File: src/rtl/mem_arb_pkg.sv
// Shared types and constants for the two-port memory arbiter.
// Imported by the arbiter top and its watchdog.
package mem_arb_pkg;

   typedef enum logic [1:0] {
      IDLE,
      ISSUE,
      WAIT,
      DONE
   } arb_state_t;

   localparam logic PORT_DATA   = 1'b0;
   localparam logic PORT_IFETCH = 1'b1;

   localparam int TIMEOUT_CYCLES_DEFAULT = 1024;

   typedef struct packed {
      logic [31:0] addr;
      logic [31:0] wdata;
      logic [2:0]  funct3;
      logic        we;
   } mem_req_t;

   // Lone requester wins; on a tie the port that did not win last time wins.
   function automatic logic pick_port(input logic [1:0] req,
                                      input logic       last);
      logic p;
      unique case (req)
         2'b01:   p = PORT_DATA;
         2'b10:   p = PORT_IFETCH;
         2'b11:   p = ~last;
         default: p = last;
      endcase
      return p;
   endfunction

endpackage

File: src/rtl/bus_watchdog.sv
// Up-counter that flags a transaction running past LIMIT cycles.
// Cleared while idle, counts while enabled, saturates at the limit.
module bus_watchdog
   import mem_arb_pkg::*;
#(
   parameter int LIMIT = TIMEOUT_CYCLES_DEFAULT,
   localparam int W    = $clog2(LIMIT + 1)
) (
   input  logic clk,
   input  logic reset,
   input  logic clear,
   input  logic en,
   output logic expired
);

   localparam logic [W-1:0] LAST = W'(LIMIT - 1);

   logic [W-1:0] cnt;

   // Expiry is raised in the LIMIT-th enabled cycle after a clear.
   assign expired = en && (cnt == LAST);

   always_ff @(posedge clk or negedge reset) begin
      if (!reset) begin
         cnt <= '0;
      end else if (clear) begin
         cnt <= '0;
      end else if (en && !expired) begin
         cnt <= cnt + 1'b1;
      end
   end

endmodule

File: src/rtl/mem_arbiter.sv
// Round-robin arbiter sharing one memory port between data and ifetch.
// Sequences IDLE/ISSUE/WAIT/DONE with a watchdog on the WAIT phase.
module mem_arbiter
   import mem_arb_pkg::*;
#(
   parameter int TIMEOUT_CYCLES = TIMEOUT_CYCLES_DEFAULT
) (
   input  logic        clk,
   input  logic        reset,
   input  logic [1:0]  req,
   input  logic [31:0] addr0,
   input  logic [31:0] addr1,
   input  logic [31:0] wdata0,
   input  logic [31:0] wdata1,
   input  logic [2:0]  funct3_0,
   input  logic [2:0]  funct3_1,
   input  logic        we0,
   input  logic        we1,
   output logic [1:0]  ack,
   output logic [31:0] rdata,
   output logic        fault,
   output logic        timeout,
   output logic        mem_ce,
   output logic [31:0] mem_addr,
   output logic [31:0] mem_datain,
   output logic [2:0]  mem_funct3,
   output logic        mem_memwrite,
   input  logic [31:0] mem_dataout,
   input  logic        mem_busy,
   input  logic        mem_valid,
   input  logic        mem_fault
);

   arb_state_t state;
   logic       grant_idx;
   logic       last_grant;
   logic       win;
   logic       wd_expired;
   logic       wait_exit;
   mem_req_t   p0;
   mem_req_t   p1;
   mem_req_t   pick;
   mem_req_t   pay;

   assign p0   = {addr0, wdata0, funct3_0, we0};
   assign p1   = {addr1, wdata1, funct3_1, we1};
   assign win  = pick_port(req, last_grant);
   assign pick = win ? p1 : p0;

   // Payload register stays frozen from ISSUE through DONE.
   assign mem_addr     = pay.addr;
   assign mem_datain   = pay.wdata;
   assign mem_funct3   = pay.funct3;
   assign mem_memwrite = pay.we;

   assign wait_exit = mem_fault || !mem_busy || wd_expired;

   bus_watchdog #(
      .LIMIT(TIMEOUT_CYCLES)
   ) u_wd (
      .clk    (clk),
      .reset  (reset),
      .clear  (state != WAIT),
      .en     (state == WAIT),
      .expired(wd_expired)
   );

   always_ff @(posedge clk or negedge reset) begin
      if (!reset) begin
         state      <= IDLE;
         grant_idx  <= PORT_DATA;
         last_grant <= PORT_IFETCH;
         pay        <= '0;
         mem_ce     <= 1'b1;
         ack        <= 2'b00;
         fault      <= 1'b0;
         timeout    <= 1'b0;
         rdata      <= '0;
      end else begin
         ack <= 2'b00;
         unique case (state)
            IDLE: begin
               if (|req) begin
                  grant_idx <= win;
                  pay       <= pick;
                  mem_ce    <= 1'b0;
                  state     <= ISSUE;
               end
            end
            ISSUE: begin
               state <= WAIT;
            end
            WAIT: begin
               if (mem_fault) begin
                  fault <= 1'b1;
               end else if (!mem_busy) begin
                  if (mem_valid) rdata <= mem_dataout;
                  fault <= 1'b0;
               end else if (wd_expired) begin
                  fault   <= 1'b1;
                  timeout <= 1'b1;
               end
               if (wait_exit) begin
                  mem_ce <= 1'b1;
                  ack    <= grant_idx ? 2'b10 : 2'b01;
                  state  <= DONE;
               end
            end
            DONE: begin
               last_grant <= grant_idx;
               state      <= IDLE;
            end
         endcase
      end
   end

endmodule

File: config.mk
export PLATFORM = ihp-sg13g2
export DESIGN_NAME = mem_arbiter
export DESIGN_NICKNAME = d
export VERILOG_FILES = /design/src/rtl/mem_arb_pkg.sv /design/src/rtl/bus_watchdog.sv /design/src/rtl/mem_arbiter.sv
export SDC_FILE = /design/constraint.sdc
export NUM_CORES = 1
export LEC_CHECK = 0
export BUFFER_PORTS_ARGS = -buffer_cell sg13g2_buf_2
export CAP_MARGIN = 20
export CORE_MARGIN = 20
export CORE_UTILIZATION = 44
export CTS_CLUSTER_DIAMETER = 120
export DETAILED_ROUTE_END_ITERATION = 6
export HOLD_SLACK_MARGIN = 0.08
export PLACE_DENSITY = 0.76
export SYNTH_ARGS = -nofsm -noshare
export SYNTH_HDL_FRONTEND = slang
export SYNTH_SLANG_ARGS = --single-unit
File: constraint.sdc
create_clock -name clk -period 1 [get_ports clk]
set_input_delay 0.2 -clock clk [delete_from_list [all_inputs] [get_ports clk]]
set_output_delay 0.2 -clock clk [all_outputs]
set_load 0.005 [all_outputs]
=== Yosys cells after proc, flatten, opt, wreduce, memory -nomap -nowiden ===
Index checks and enable logic that the tools add are counted.

* Add/sub/neg operators: 1
* Equal/unequal tests: 11
* Mux-type cells: 16
* Bitwise operators: 3
* Reduce and logical (&&, ||, !) cells: 16

{| class="wikitable"
|+ Operators by type and width
! cell !! count
|-
| 68-bit 2-to-1 mux || 1
|-
| 11-bit 2-to-1 mux || 2
|-
| 11-bit by 1-bit adder with 11-bit output (second input constant) || 1
|-
| 11-bit by 10-bit == test with 1-bit output (second input constant) || 1
|-
| 2-bit 2-to-1 mux || 5
|-
| 2-bit == test (second input constant) || 4
|-
| 2-bit case mux with 4 select lines || 1
|-
| 4-bit AND reduction || 2
|-
| 2-bit inequality test (second input constant) || 3
|-
| 2-bit AND reduction || 3
|-
| 1-bit 2-to-1 mux || 5
|-
| 2-bit by 1-bit == test with 1-bit output (second input constant) || 2
|-
| 2-bit nonzero test || 2
|-
| 3-bit by 1-bit inequality test with 1-bit output (second input constant) || 1
|-
| 1-bit inverter || 3
|-
| 1-bit case mux with 3 select lines || 1
|-
| 3-bit AND reduction || 1
|-
| 1-bit logical AND || 2
|-
| 1-bit zero test || 2
|-
| 2-bit zero test || 1
|-
| 1-bit logical OR || 2
|-
| 1-bit case mux with 2 select lines || 1
|-
| 2-bit OR reduction || 1
|}

* Register bits after elaboration: 120
* Input bits: 175
* Output and inout bits: 105
* Word-level logic and storage cells: 60

=== Logic depth before layout (Yosys ltp) ===
Gate-level depths: netlist of the first run.

* Depth in word-level cells: 6
* Gate-level depth with buffers: 7
* Gate-level depth less buffers: 4

=== Modules after synthesis ===
Synthesis of the first run repeated with hierarchy kept, for this count alone.

* Cells, all modules: 397
* Area total of the unflattened synthesis: 10,008.2 sq um

{| class="wikitable"
|+ By module, submodules not included
! module !! times used !! cells each !! area each (sq um) !! seq. area each (sq um)
|-
| mem_arbiter || 1 || 330 || 8,908.7 || 5,339.8
|-
| bus_watchdog || 1 || 67 || 1,099.5 || 538.9
|}

=== Worst setup path after synthesis of the first run ===
Ideal clock, no wire load.

* Path kind: flip-flop to flip-flop
* Start: register u_wd.cnt[8]
* End: register ack[0]
* Library setup time: 121 ps
* Data arrival time: 841 ps
* Data required time: 879 ps
* Slack: 38 ps
* Stages on the path, launching flop included: 7
* Path buffers: 2
* Period minus slack after synthesis: 962 ps
* Cells stage by stage: dfrbpq_1 > nand3b_1 > buf_2 > or4_1 > buf_4 > a21oi_2 > nor2b_1

* Cells in the longest elaborated chain, start to end: 5

{| class="wikitable"
|+ RTL lines
! element !! RTL line !! source
|-
| from (decl) || bus_watchdog.sv:18 || <nowiki>logic [W-1:0] cnt;</nowiki>
|-
| from (signal assigned) || bus_watchdog.sv:29 || <nowiki>cnt <= cnt + 1'b1;</nowiki>
|-
| 11-bit by 10-bit == test with 1-bit output || bus_watchdog.sv:21 || <nowiki>assign expired = en && (cnt == LAST);</nowiki>
|-
| 1-bit logical AND || bus_watchdog.sv:21 ||
|-
| 1-bit logical OR || mem_arbiter.sv:56 || <nowiki>assign wait_exit = mem_fault || !mem_busy || wd_expired;</nowiki>
|-
| 2-bit 2-to-1 mux || mem_arbiter.sv:103 || <nowiki>if (wait_exit) begin</nowiki>
|-
| 2-bit 2-to-1 mux || mem_arbiter.sv:81 || <nowiki>unique case (state)</nowiki>
|-
| to (signal assigned) || mem_arbiter.sv:105 || <nowiki>ack <= grant_idx ? 2'b10 : 2'b01;</nowiki>
|-
| to (decl) || mem_arbiter.sv:19 || <nowiki>output logic [1:0] ack,</nowiki>
|}

Every way passes these cells.
A chain may end at the register's enable or synchronous reset.

=== Worst setup path in the final report of the first run ===
* Start: register state[1]
* End: register rdata[22]

* Cells in the longest elaborated chain, start to end: 2

{| class="wikitable"
|+ RTL lines
! element !! RTL line !! source
|-
| from (decl) || mem_arbiter.sv:34 || <nowiki>arb_state_t state;</nowiki>
|-
| from (signal assigned) || mem_arbiter.sv:70 || <nowiki>state <= IDLE;</nowiki>
|-
| from (signal assigned) || mem_arbiter.sv:87 || <nowiki>state <= ISSUE;</nowiki>
|-
| from (signal assigned) || mem_arbiter.sv:91 || <nowiki>state <= WAIT;</nowiki>
|-
| 2-bit == test || mem_arbiter.sv:81 ||
|-
| 4-bit AND reduction (no line) || -- ||
|-
| to (signal assigned) || mem_arbiter.sv:97 || <nowiki>if (mem_valid) rdata <= mem_dataout;</nowiki>
|-
| to (decl) || mem_arbiter.sv:20 || <nowiki>output logic [31:0] rdata,</nowiki>
|}

Every way passes these cells.

==> metrics.cfg, run 1 <==
[timing]
hold_viol=0
slew_headroom=0.909
fmax_mhz=1010
fin_crit_ns=0.988
timing.final.max_slew_violations=0
fin_tns_setup_ns=0
fin_crit_sh=0.988
finalSetupViolCount=0
rsz0062_at_grt=true
skew_ns=0.0134
worst-slew-pin-transition_ns=0.229
drv_fanout=1

[logic_synthesis]
ys_seq_elements=120
mappedNetlistArea_sq_um=10000
synth.most_common_cell=mux2_1
yosysWarnings=1
synth_area_leaders=dfrbpq_1 59%, mux2_1 31%, buf_16 1.4%
syn_avg_cell_area_sq_um=25.9
synthFlopType=dfrbpq_1
synthCells=388
synthesis.nets=563
yosysSeqAreaShare=0.585
synth_commonest_cells=172 x mux2_1, 120 x dfrbpq_1, 15 x buf_2
yosys.area.top_type=dfrbpq_1
synth_top_area_share=0.585
synth.distinct_cells=30

[clock_tree]
clock_latency_ns=0.37
clk_pin_slew_ns=0.02
clockBufferDepth=3
clock-sinks=120
clockRootBuffer=buf_8
cts_max_level=5
cts_tree=done
cts_buffers=49

[setup_path]
critPathKind=reg2reg
startpoint_type=flip-flop
critPathArrivalTime_ns=1.23
end_kind=flip-flop
crit_path_frequent_cell=buf_16
required_ns=1.24
critPathBufInv=4
crit_start=state[1]$_DFFE_PN0P_
cpPeakStageDelay_ns=0.20
cp_slowest_cell=dfrbpq_2
cp_top_family=buffers and inverters
crit_chain=inv_4 > nor2_2 > nand3_1 > buf_8 > buf_16 > buf_16 > mux2_1
r2r-start=state[1]$_DFFE_PN0P_
path_max_fanout=8

[die]
num_rows=39
coreArea_sq_um=22200
initial_core_util=0.452
io_pins=280
die_h_um=191
die_w_um=191
fp.dieArea_sq_um=36500
nWellTaps=0

[grt]
grt_max_degree=17
grt_pass1_vias=4965
overflow=0
grt_usage=0.0963
antenna_found_initial=0
grt_first_pass_wirelength_um=38600

[drt]
drc=0
num_vias=4731
drt-initial-drc-count=210
ant_nets=0
wl_um=27800
wl_per_cell_um=33.3
vias_per_cell=5.65
first_pass_iters=4

[pwr]
ir_drop_mv=14.5
p_per_area_nw_per_um2=1480
p_leak_nw=580

[placement]
port_buffers=279
place_area_sq_um=13100
dp_hpwl_um=20700
gp_congestion=0.613

[status]
violations=max-fanout violations
status=finished, violations left

[final_layout]
fin_nets=1006
fin_util=0.712
diodes=0
area_growth_pct=57.5
fillers=898
final_cell_area_sq_um=15800
drive_gt1_frac=0.467

[min_path]
worstHoldStart=mem_fault
min-delay-path-class=in2reg

[job]
maxCapViolations=0

==> what timing repair did <==
item / 4_1_cts / 5_1_grt
hold buffers: 33 / 12
pin swaps: 1 / 10
resized for setup: 10 / 34
endpoints found under the setup margin: 55 / 66
endpoints found under the hold margin: 33 / 8
setup buffers: 3 / 15
==> logic make-up after synthesis <==
kind of cell,after synthesis,share of synthesized area
xor+xnor,1,0.00144
flops,120,0.585
mux,172,0.311
compound gates,17,0.0170
simple gates,48,0.0448
buf+inv,30,0.0412
==> power breakdown <==
group	switching, W	total [W]	internal (W)
Clock	0.00187	0.00662	0.00475
Combinational	0.00222	0.00639	0.00417
Sequential	0.000805	0.0103	0.00954
Total	0.00489	0.0234	0.0185
==> state kept, by name (all words and copies together), names as in the netlist <==
signal	count
mem_addr	32
last_grant	1
ack	2
rdata	32
timeout	1
mem_funct3	3
u_wd.cnt	11
mem_datain	32
grant_idx	1
mem_memwrite	1
state	2
mem_ce	1
fault	1
==> per-stage QoR <==
stage | worst slack [ns] | cells | hold slack, ns | total power (W)
6_report | 0.0123 | 837 | 0.122 | 0.0234
5_1_grt | -0.0531 | 837 | 0.0801 | 0.0243
4_1_cts | 0.00187 | 810 | 0.102 | 0.0230
3_5_place_dp | -0.147 | 717 | 0.280 | 0.0162
3_3_place_gp | -0.112 | 715 | 0.278 | 0.0160
2_1_floorplan | 0.0377 | 388 | 0.252 | 0.0131
==> routing by layer <==
| metal | track usage | routed length (um) |
|---|---|---|
| Metal5 | 0 | 0 |
| Metal4 | 0.00321 | 1240 |
| Metal3 | 0.129 | 10100 |
| Metal2 | 0.271 | 16500 |
==> worst min-delay path, delay by kind of cell <==
kind | cells | cell delay (ns)
compound gates | 2 | 0.12
buf+inv | 1 | 0.07
simple gates | 1 | 0.06
==> final timing paths <==
| path | slack (ns) | to | cells after the start |
|---|---|---|---|
| setup / recovery | 0.01 | rdata[22]$_DFFE_PN0P_ | 7 |
| hold / removal | 0.12 | mem_ce$_DFFE_PN1P_ | 4 |
| setup reg to reg | 0.01 | rdata[22]$_DFFE_PN0P_ | 7 |
| hold reg to reg | 0.29 | ack[0]$_DFF_PN0_ | 1 |
| max in group asynchronous | 0.39 | mem_addr[24]$_DFFE_PN0P_ | 4 |
| min in group asynchronous | 0.19 | mem_datain[3]$_DFFE_PN0P_ | 2 |
==> area by class of cell <==
cell class              instances  area [sq um]  share of cell area
clock buffers                  49          1500              0.0951
repair buffers                416          4580               0.289
clock inverters                 8          43.5             0.00275
inverters                       6          38.1             0.00241
flip-flops and latches        120          5890               0.372
multi-input cells             238          3770               0.238
==> placed cells by master, fill, tap and decap left out <==
cell type | synthesis | final
and4_1 | 2 | 2
buf_4 | 2 | 6
mux2_2 | 0 | 1
nor2b_1 | 4 | 3
nor2_1 | 9 | 7
dlygate4sd3_1 | 0 | 45
or3_2 | 0 | 1
nand2b_1 | 3 | 3
inv_1 | 5 | 13
nor3_2 | 1 | 1
or4_1 | 1 | 1
buf_16 | 3 | 24
nor3_1 | 5 | 5
a21oi_1 | 10 | 10
nand3_1 | 4 | 4
buf_2 | 15 | 297
and3_1 | 2 | 2
dfrbpq_2 | 0 | 6
dfrbpq_1 | 120 | 114
o21ai_1 | 4 | 4
nand3b_1 | 1 | 1
or2_1 | 2 | 2
xor2_1 | 1 | 1
nand4_1 | 1 | 1
nor2_2 | 1 | 3
a21oi_2 | 1 | 1
mux2_1 | 172 | 171
inv_4 | 0 | 1
buf_8 | 3 | 49
and2_1 | 5 | 5
buf_1 | 1 | 44
nand2_1 | 6 | 6
a221oi_1 | 2 | 2
nor2b_2 | 0 | 1
(Power assumes the default switching activity.)
==> run 2, diff against run 1 <==
--- a/config.mk
+++ b/config.mk
@@ -12,7 +12,7 @@
 export CTS_CLUSTER_DIAMETER = 120
 export DETAILED_ROUTE_END_ITERATION = 6
 export HOLD_SLACK_MARGIN = 0.08
-export PLACE_DENSITY = 0.76
+export PLACE_DENSITY = 0.79
 export SYNTH_ARGS = -nofsm -noshare
 export SYNTH_HDL_FRONTEND = slang
 export SYNTH_SLANG_ARGS = --single-unit
==> run 2 against run 1 <==
The flow finishes with violations (max-fanout violations, negative setup slack). Sequential share of layout area is 0.36 points higher. First-iteration DRC count is 12% higher. Fmax is 2.1% lower. Clock power hardly changed. Setup slack worse by 0.021 ns. Combinational power hardly changed. Critical path depth is 2 lower. Highest routed layer unchanged. Final cell count is 2.7% lower. Register-to-register slack worse by 0.02 ns. Global-route usage is 0.13 points higher. Utilization is 0.76 points lower. Non-clock buffer count is 23 lower.
==> metrics.cfg, run 2 (synthesized netlist as in run 1, its figures left out) <==
[clock_tree]
cts_buffers=49
cts_max_level=5
clock_latency_ns=0.36
clk_pin_slew_ns=0.03
cts_tree=done
clockRootBuffer=buf_8
clockBufferDepth=3
clock-sinks=120

[grt]
grt_max_degree=17
top_usage_layer=Metal2
grt_util_metal2=0.273
metal3_usage=0.130
antenna_found_initial=0
gr-usage-metal4=0.00544
overflow=0
grt_pass1_vias=4997
grt_first_pass_wirelength_um=39300
grt_usage=0.0976

[final_layout]
diodes=0
area_growth_pct=55.8
layout_commonest_cell=buf_2
final_cell_mix=292 x buf_2, 171 x mux2_1, 118 x dfrbpq_1
final_cell_area_sq_um=15700
fin_util=0.704
drive_gt1_frac=0.474
fin_nets=983

[die]
die_w_um=191
coreArea_sq_um=22200
nWellTaps=0
initial_core_util=0.452
io_pins=280
fp.dieArea_sq_um=36500
num_rows=39
die_h_um=191

[placement]
dp_hpwl_um=20900
port_buffers=279
gp_congestion=0.615
place_area_sq_um=13200

[setup_path]
required_ns=1.24
crit_start=u_wd.cnt[10]$_DFFE_PN0P_
end_kind=flip-flop
path_max_fanout=4
critPathKind=reg2reg
critPathArrivalTime_ns=1.25
r2r-start=u_wd.cnt[10]$_DFFE_PN0P_
startpoint_type=flip-flop

[pwr]
p_leak_nw=585
p_per_area_nw_per_um2=1490
ir_drop_mv=14.1

[status]
status=finished, violations left
violations=max-fanout violations, negative setup slack

[min_path]
worstHoldStart=mem_busy
min-delay-path-class=in2reg

[timing]
drv_fanout=1
fin_ws_ns=-0.00881
finalSetupViolCount=1
hold-worst-slack_ns=0.106
fin_crit_ns=1.01
fin_tns_setup_ns=-0.00881
slew_headroom=0.904
timing.final.max_slew_violations=0
rsz0062_at_grt=true
worst-slew-pin-transition_ns=0.241
skew_ns=0.0102
fmax_mhz=991
fin_crit_sh=1.01
hold_viol=0

[drt]
wl_um=27100
drt-initial-drc-count=235
wl_per_cell_um=33.2
num_vias=4623
vias_per_cell=5.68
ant_nets=0
first_pass_iters=5
drc=0

[job]
maxCapViolations=0

-- run 2: repair_timing --
action                                 4_1_cts  5_1_grt
pin swaps                                    1        3
resized for setup                           10       21
endpoints found under the hold margin       33        1
setup endpoints to repair                   44       91
hold buffers                                33        1
setup buffers                                0        6
-- run 2: metrics by stage --
stage | power [W] | instances | worst slack [ns]
finish | 0.0233 | 814 | -0.00881
global route | 0.0242 | 814 | -0.0459
CTS | 0.0231 | 808 | -0.0141
detailed placement | 0.0163 | 718 | -0.219
global placement | 0.0161 | 717 | -0.160
floorplan | 0.0131 | 388 | 0.0377
-- run 2: area by class of cell --
type | count | area, sq um
clock buffers | 49 | 1500
clock inverters | 8 | 43.5
fillers | 913 | 6570
inverters | 6 | 34.5
multi-input cells | 238 | 3780
flip-flops and latches | 120 | 5880
repair buffers | 393 | 4410
-- run 2: path summary, 6_finish.rpt --
path / to / slack (ns) / cells after the start
max: ack[0]$_DFF_PN0_ / -0.009 / 5
min: fault$_DFFE_PN0P_ / 0.11 / 3
max reg2reg: ack[0]$_DFF_PN0_ / -0.009 / 5
min reg2reg: ack[0]$_DFF_PN0_ / 0.31 / 1
max in group asynchronous: mem_addr[20]$_DFFE_PN0P_ / 0.05 / 5
min in group asynchronous: fault$_DFFE_PN0P_ / 0.47 / 2
-- run 2: worst max-delay path: stages, from the launching register on --
cell and delay [ns]:
dfrbpq_2 0.19, nand3b_1 0.14, or4_1 0.25, buf_1 0.09, a21oi_2 0.09, nor2b_1 0.11
-- run 2: power by group --
| group | switching, W | internal, W | total (W) |
|---|---|---|---|
| clock | 0.00184 | 0.00475 | 0.00660 |
| combinational | 0.00225 | 0.00417 | 0.00641 |
| sequential | 0.000781 | 0.00953 | 0.0103 |
-- run 2: layer usage --
metal	routed length, um	vias up
Metal4	913	0
Metal1	-	2340
Metal2	16000	2178
Metal3	10100	105
Metal5	0	-
==> run 3, diff against run 2 <==
--- a/config.mk
+++ b/config.mk
@@ -5,14 +5,17 @@
 export SDC_FILE = /design/constraint.sdc
 export NUM_CORES = 1
 export LEC_CHECK = 0
+export ABC_AREA = 1
 export BUFFER_PORTS_ARGS = -buffer_cell sg13g2_buf_2
 export CAP_MARGIN = 20
+export CELL_PAD_IN_SITES_DETAIL_PLACEMENT = 1
+export CELL_PAD_IN_SITES_GLOBAL_PLACEMENT = 1
 export CORE_MARGIN = 20
-export CORE_UTILIZATION = 44
+export CORE_UTILIZATION = 33
 export CTS_CLUSTER_DIAMETER = 120
 export DETAILED_ROUTE_END_ITERATION = 6
 export HOLD_SLACK_MARGIN = 0.08
-export PLACE_DENSITY = 0.79
+export PLACE_DENSITY_LB_ADDON = 0.1
 export SYNTH_ARGS = -nofsm -noshare
 export SYNTH_HDL_FRONTEND = slang
 export SYNTH_SLANG_ARGS = --single-unit
==> run 3 against run 2 <==
The run still ends with max-fanout violations, negative setup slack unresolved. Count of clock-buffer cells in the layout unchanged. Sequential power about the same. Highest routed layer is now Metal5. First-iteration DRC count increased by 100%. Global-route usage increased by 2.1 points. Setup slack got worse by 0.090 ns.
==> metrics.cfg, run 3 <==
[setup_path]
crit_chain=inv_2 > nor3_2 > nand3_1 > nor2b_2 > nand3_1 > o21ai_1 > nor2_1 > a21oi_1
end_kind=flip-flop
r2r_cells=8
reg2reg_slack_ns=-0.1
required_ns=1.24
r2r-start=u_wd.cnt[5]$_DFFE_PN0P_
crit_path_frequent_cell=nand3_1
critPathArrivalTime_ns=1.34
cpPeakStageDelay_ns=0.20
path_max_fanout=4
startpoint_type=flip-flop
cp_slowest_cell=dfrbpq_2
critPathKind=reg2reg
r2r_end=fault$_DFFE_PN0P_

[logic_synthesis]
synthFlopType=dfrbpq_1
mappedNetlistArea_sq_um=9590
yosysSeqAreaShare=0.613
synth_top_area_share=0.613
synthesis.nets=714
syn_avg_cell_area_sq_um=17.8
synth.most_common_cell=dfrbpq_1
synth.distinct_cells=21
ys_seq_elements=120
synth_commonest_cells=120 x dfrbpq_1, 87 x inv_1, 83 x nand2_1
synth_area_leaders=dfrbpq_1 61%, a22oi_1 7.9%, a21oi_1 6.8%
synthCells=539
yosysWarnings=1
yosys.area.top_type=dfrbpq_1

[clock_tree]
clock_latency_ns=0.37
clk_pin_slew_ns=0.02
cts_tree=done
clockRootBuffer=buf_8
cts_max_level=5
clock-sinks=120
clockBufferDepth=3
cts_buffers=49

[die]
num_rows=44
io_pins=280
nWellTaps=0
die_w_um=210
die_h_um=210
coreArea_sq_um=28300
fp.dieArea_sq_um=44300
initial_core_util=0.339

[timing]
rsz0062_at_grt=true
finalSetupViolCount=51
hold_viol=0
fmax_mhz=910
hold-worst-slack_ns=0.0929
fin_ws_ns=-0.0991
slew_headroom=0.911
drv_fanout=1
worst-slew-pin-transition_ns=0.224
fin_crit_sh=1.10
timing.final.max_slew_violations=0
skew_ns=0.00783
fin_crit_ns=1.10

[job]
maxCapViolations=0

[final_layout]
fin_nets=1310
final_cells=1141
drive_gt1_frac=0.435
diodes=0
fillers=1662
area_growth_pct=101
layout_commonest_cell=buf_2
final_cell_mix=306 x buf_2, 169 x dlygate4sd3_1, 115 x dfrbpq_1
fin_util=0.681

[status]
status=finished, violations left
violations=max-fanout violations, negative setup slack

[drt]
ant_nets=0
wl_um=42600
drt-initial-drc-count=475
vias_per_cell=5.87
drc=0
wl_per_cell_um=37.3
first_pass_iters=4
num_vias=6693

[placement]
dp.cells=896
port_buffers=279
gp_congestion=0.603
dp_hpwl_um=24900
pre_cts_ws_ns=-0.186

[min_path]
min_path_cells=3
hold_end=mem_addr[13]$_DFFE_PN0P_
min-delay-path-class=in2reg
worstHoldStart=addr1[13]

[grt]
antenna_found_initial=0
grt_first_pass_wirelength_um=57900
grt_usage=0.118
grt_pass1_vias=6983
overflow=0
grt_max_degree=17

[pwr]
p_per_area_nw_per_um2=1350
p_leak_nw=669
ir_drop_mv=20.3

-- run 3: cell types whose count changed in the layout (fill, tap and decap cells not counted), moves of 15 or more --
cell	change
dlygate4sd3_1	+135
nand2_1	+68
a22oi_1	+70
mux2_1	-139
buf_16	+20
a21oi_1	+15
buf_8	+18
a21oi_2	+46
inv_1	+75
-- run 3: where the power goes --
part           internal (W)  switching [W]
clock               0.00476        0.00202
sequential          0.00935       0.000836
combinational       0.00515        0.00389
total                0.0193        0.00674
-- run 3: worst max-delay path by stage --
stage	start	to	cells past startpoint
after floorplan	u_wd.cnt[1]$_DFFE_PN0P_	fault$_DFFE_PN0P_	9
after global placement	req[0]	mem_addr[29]$_DFFE_PN0P_	9
after detailed placement	req[0]	mem_addr[21]$_DFFE_PN0P_	9
after CTS	u_wd.cnt[1]$_DFFE_PN0P_	fault$_DFFE_PN0P_	8
after global routing	u_wd.cnt[0]$_DFFE_PN0P_	fault$_DFFE_PN0P_	8
final	u_wd.cnt[5]$_DFFE_PN0P_	fault$_DFFE_PN0P_	8
-- run 3: critical path, delay by kind of cell, from the launching register on --
kind                   cells  cell delay [ns]
AND/OR/NAND/NOR            5             0.54
flip-flops                 1             0.20
buffers and inverters      1             0.04
AO/OA/AOI/OAI              2             0.19
-- run 3: per-layer routing --
metal	routed length (um)	track usage	vias to the layer above
Metal1	-	-	3112
Metal5	3	0	-
Metal4	1780	0.00726	2
Metal2	24300	0.316	3368
Metal3	16500	0.168	211
-- run 3: logic make-up (layout without fill, tap and decap cells) --
kind of cell / after synthesis / after routing / share of synthesized area
AOI/OAI and AO/OA: 158 / 158 / 0.163
xor gates and xnor gates: 1 / 1 / 0.00151
muxes: 32 / 32 / 0.0606
DFF: 120 / 120 / 0.613
and+or+nand+nor: 104 / 104 / 0.0829
buffers and inverters: 124 / 726 / 0.0782
-- run 3: layout make-up --
type	instances	area [sq um]	area share
timing repair buffer	581	8040	0.418
sequential	120	5890	0.306
multi-input combinational	295	3270	0.170
clock buffer	49	1500	0.0782
inverter	88	501	0.0260
clock inverter	8	43.5	0.00226
-- run 3: what timing repair did --
| action | in CTS | in global routing |
|---|---|---|
| setup buffers | 10 | 9 |
| gates resized for setup | 84 | 108 |
| hold buffers | 169 | 0 |
| pin swaps | 27 | 45 |
| gates cloned | 0 | 0 |
| hold endpoints to repair | 101 | 0 |
| endpoints found under the setup margin | 84 | 112 |
-- run 3: stage by stage --
stage | setup TNS (ns) | power [W] | cell area [sq um]
after floorplan | -0.438 | 0.0122 | 9590
after global placement | -7.82 | 0.0158 | 13200
after detailed placement | -11.01 | 0.0160 | 13200
after CTS | -1.17 | 0.0242 | 18200
after global routing | -7.22 | 0.0271 | 19200
final | -1.27 | 0.0260 | 19200
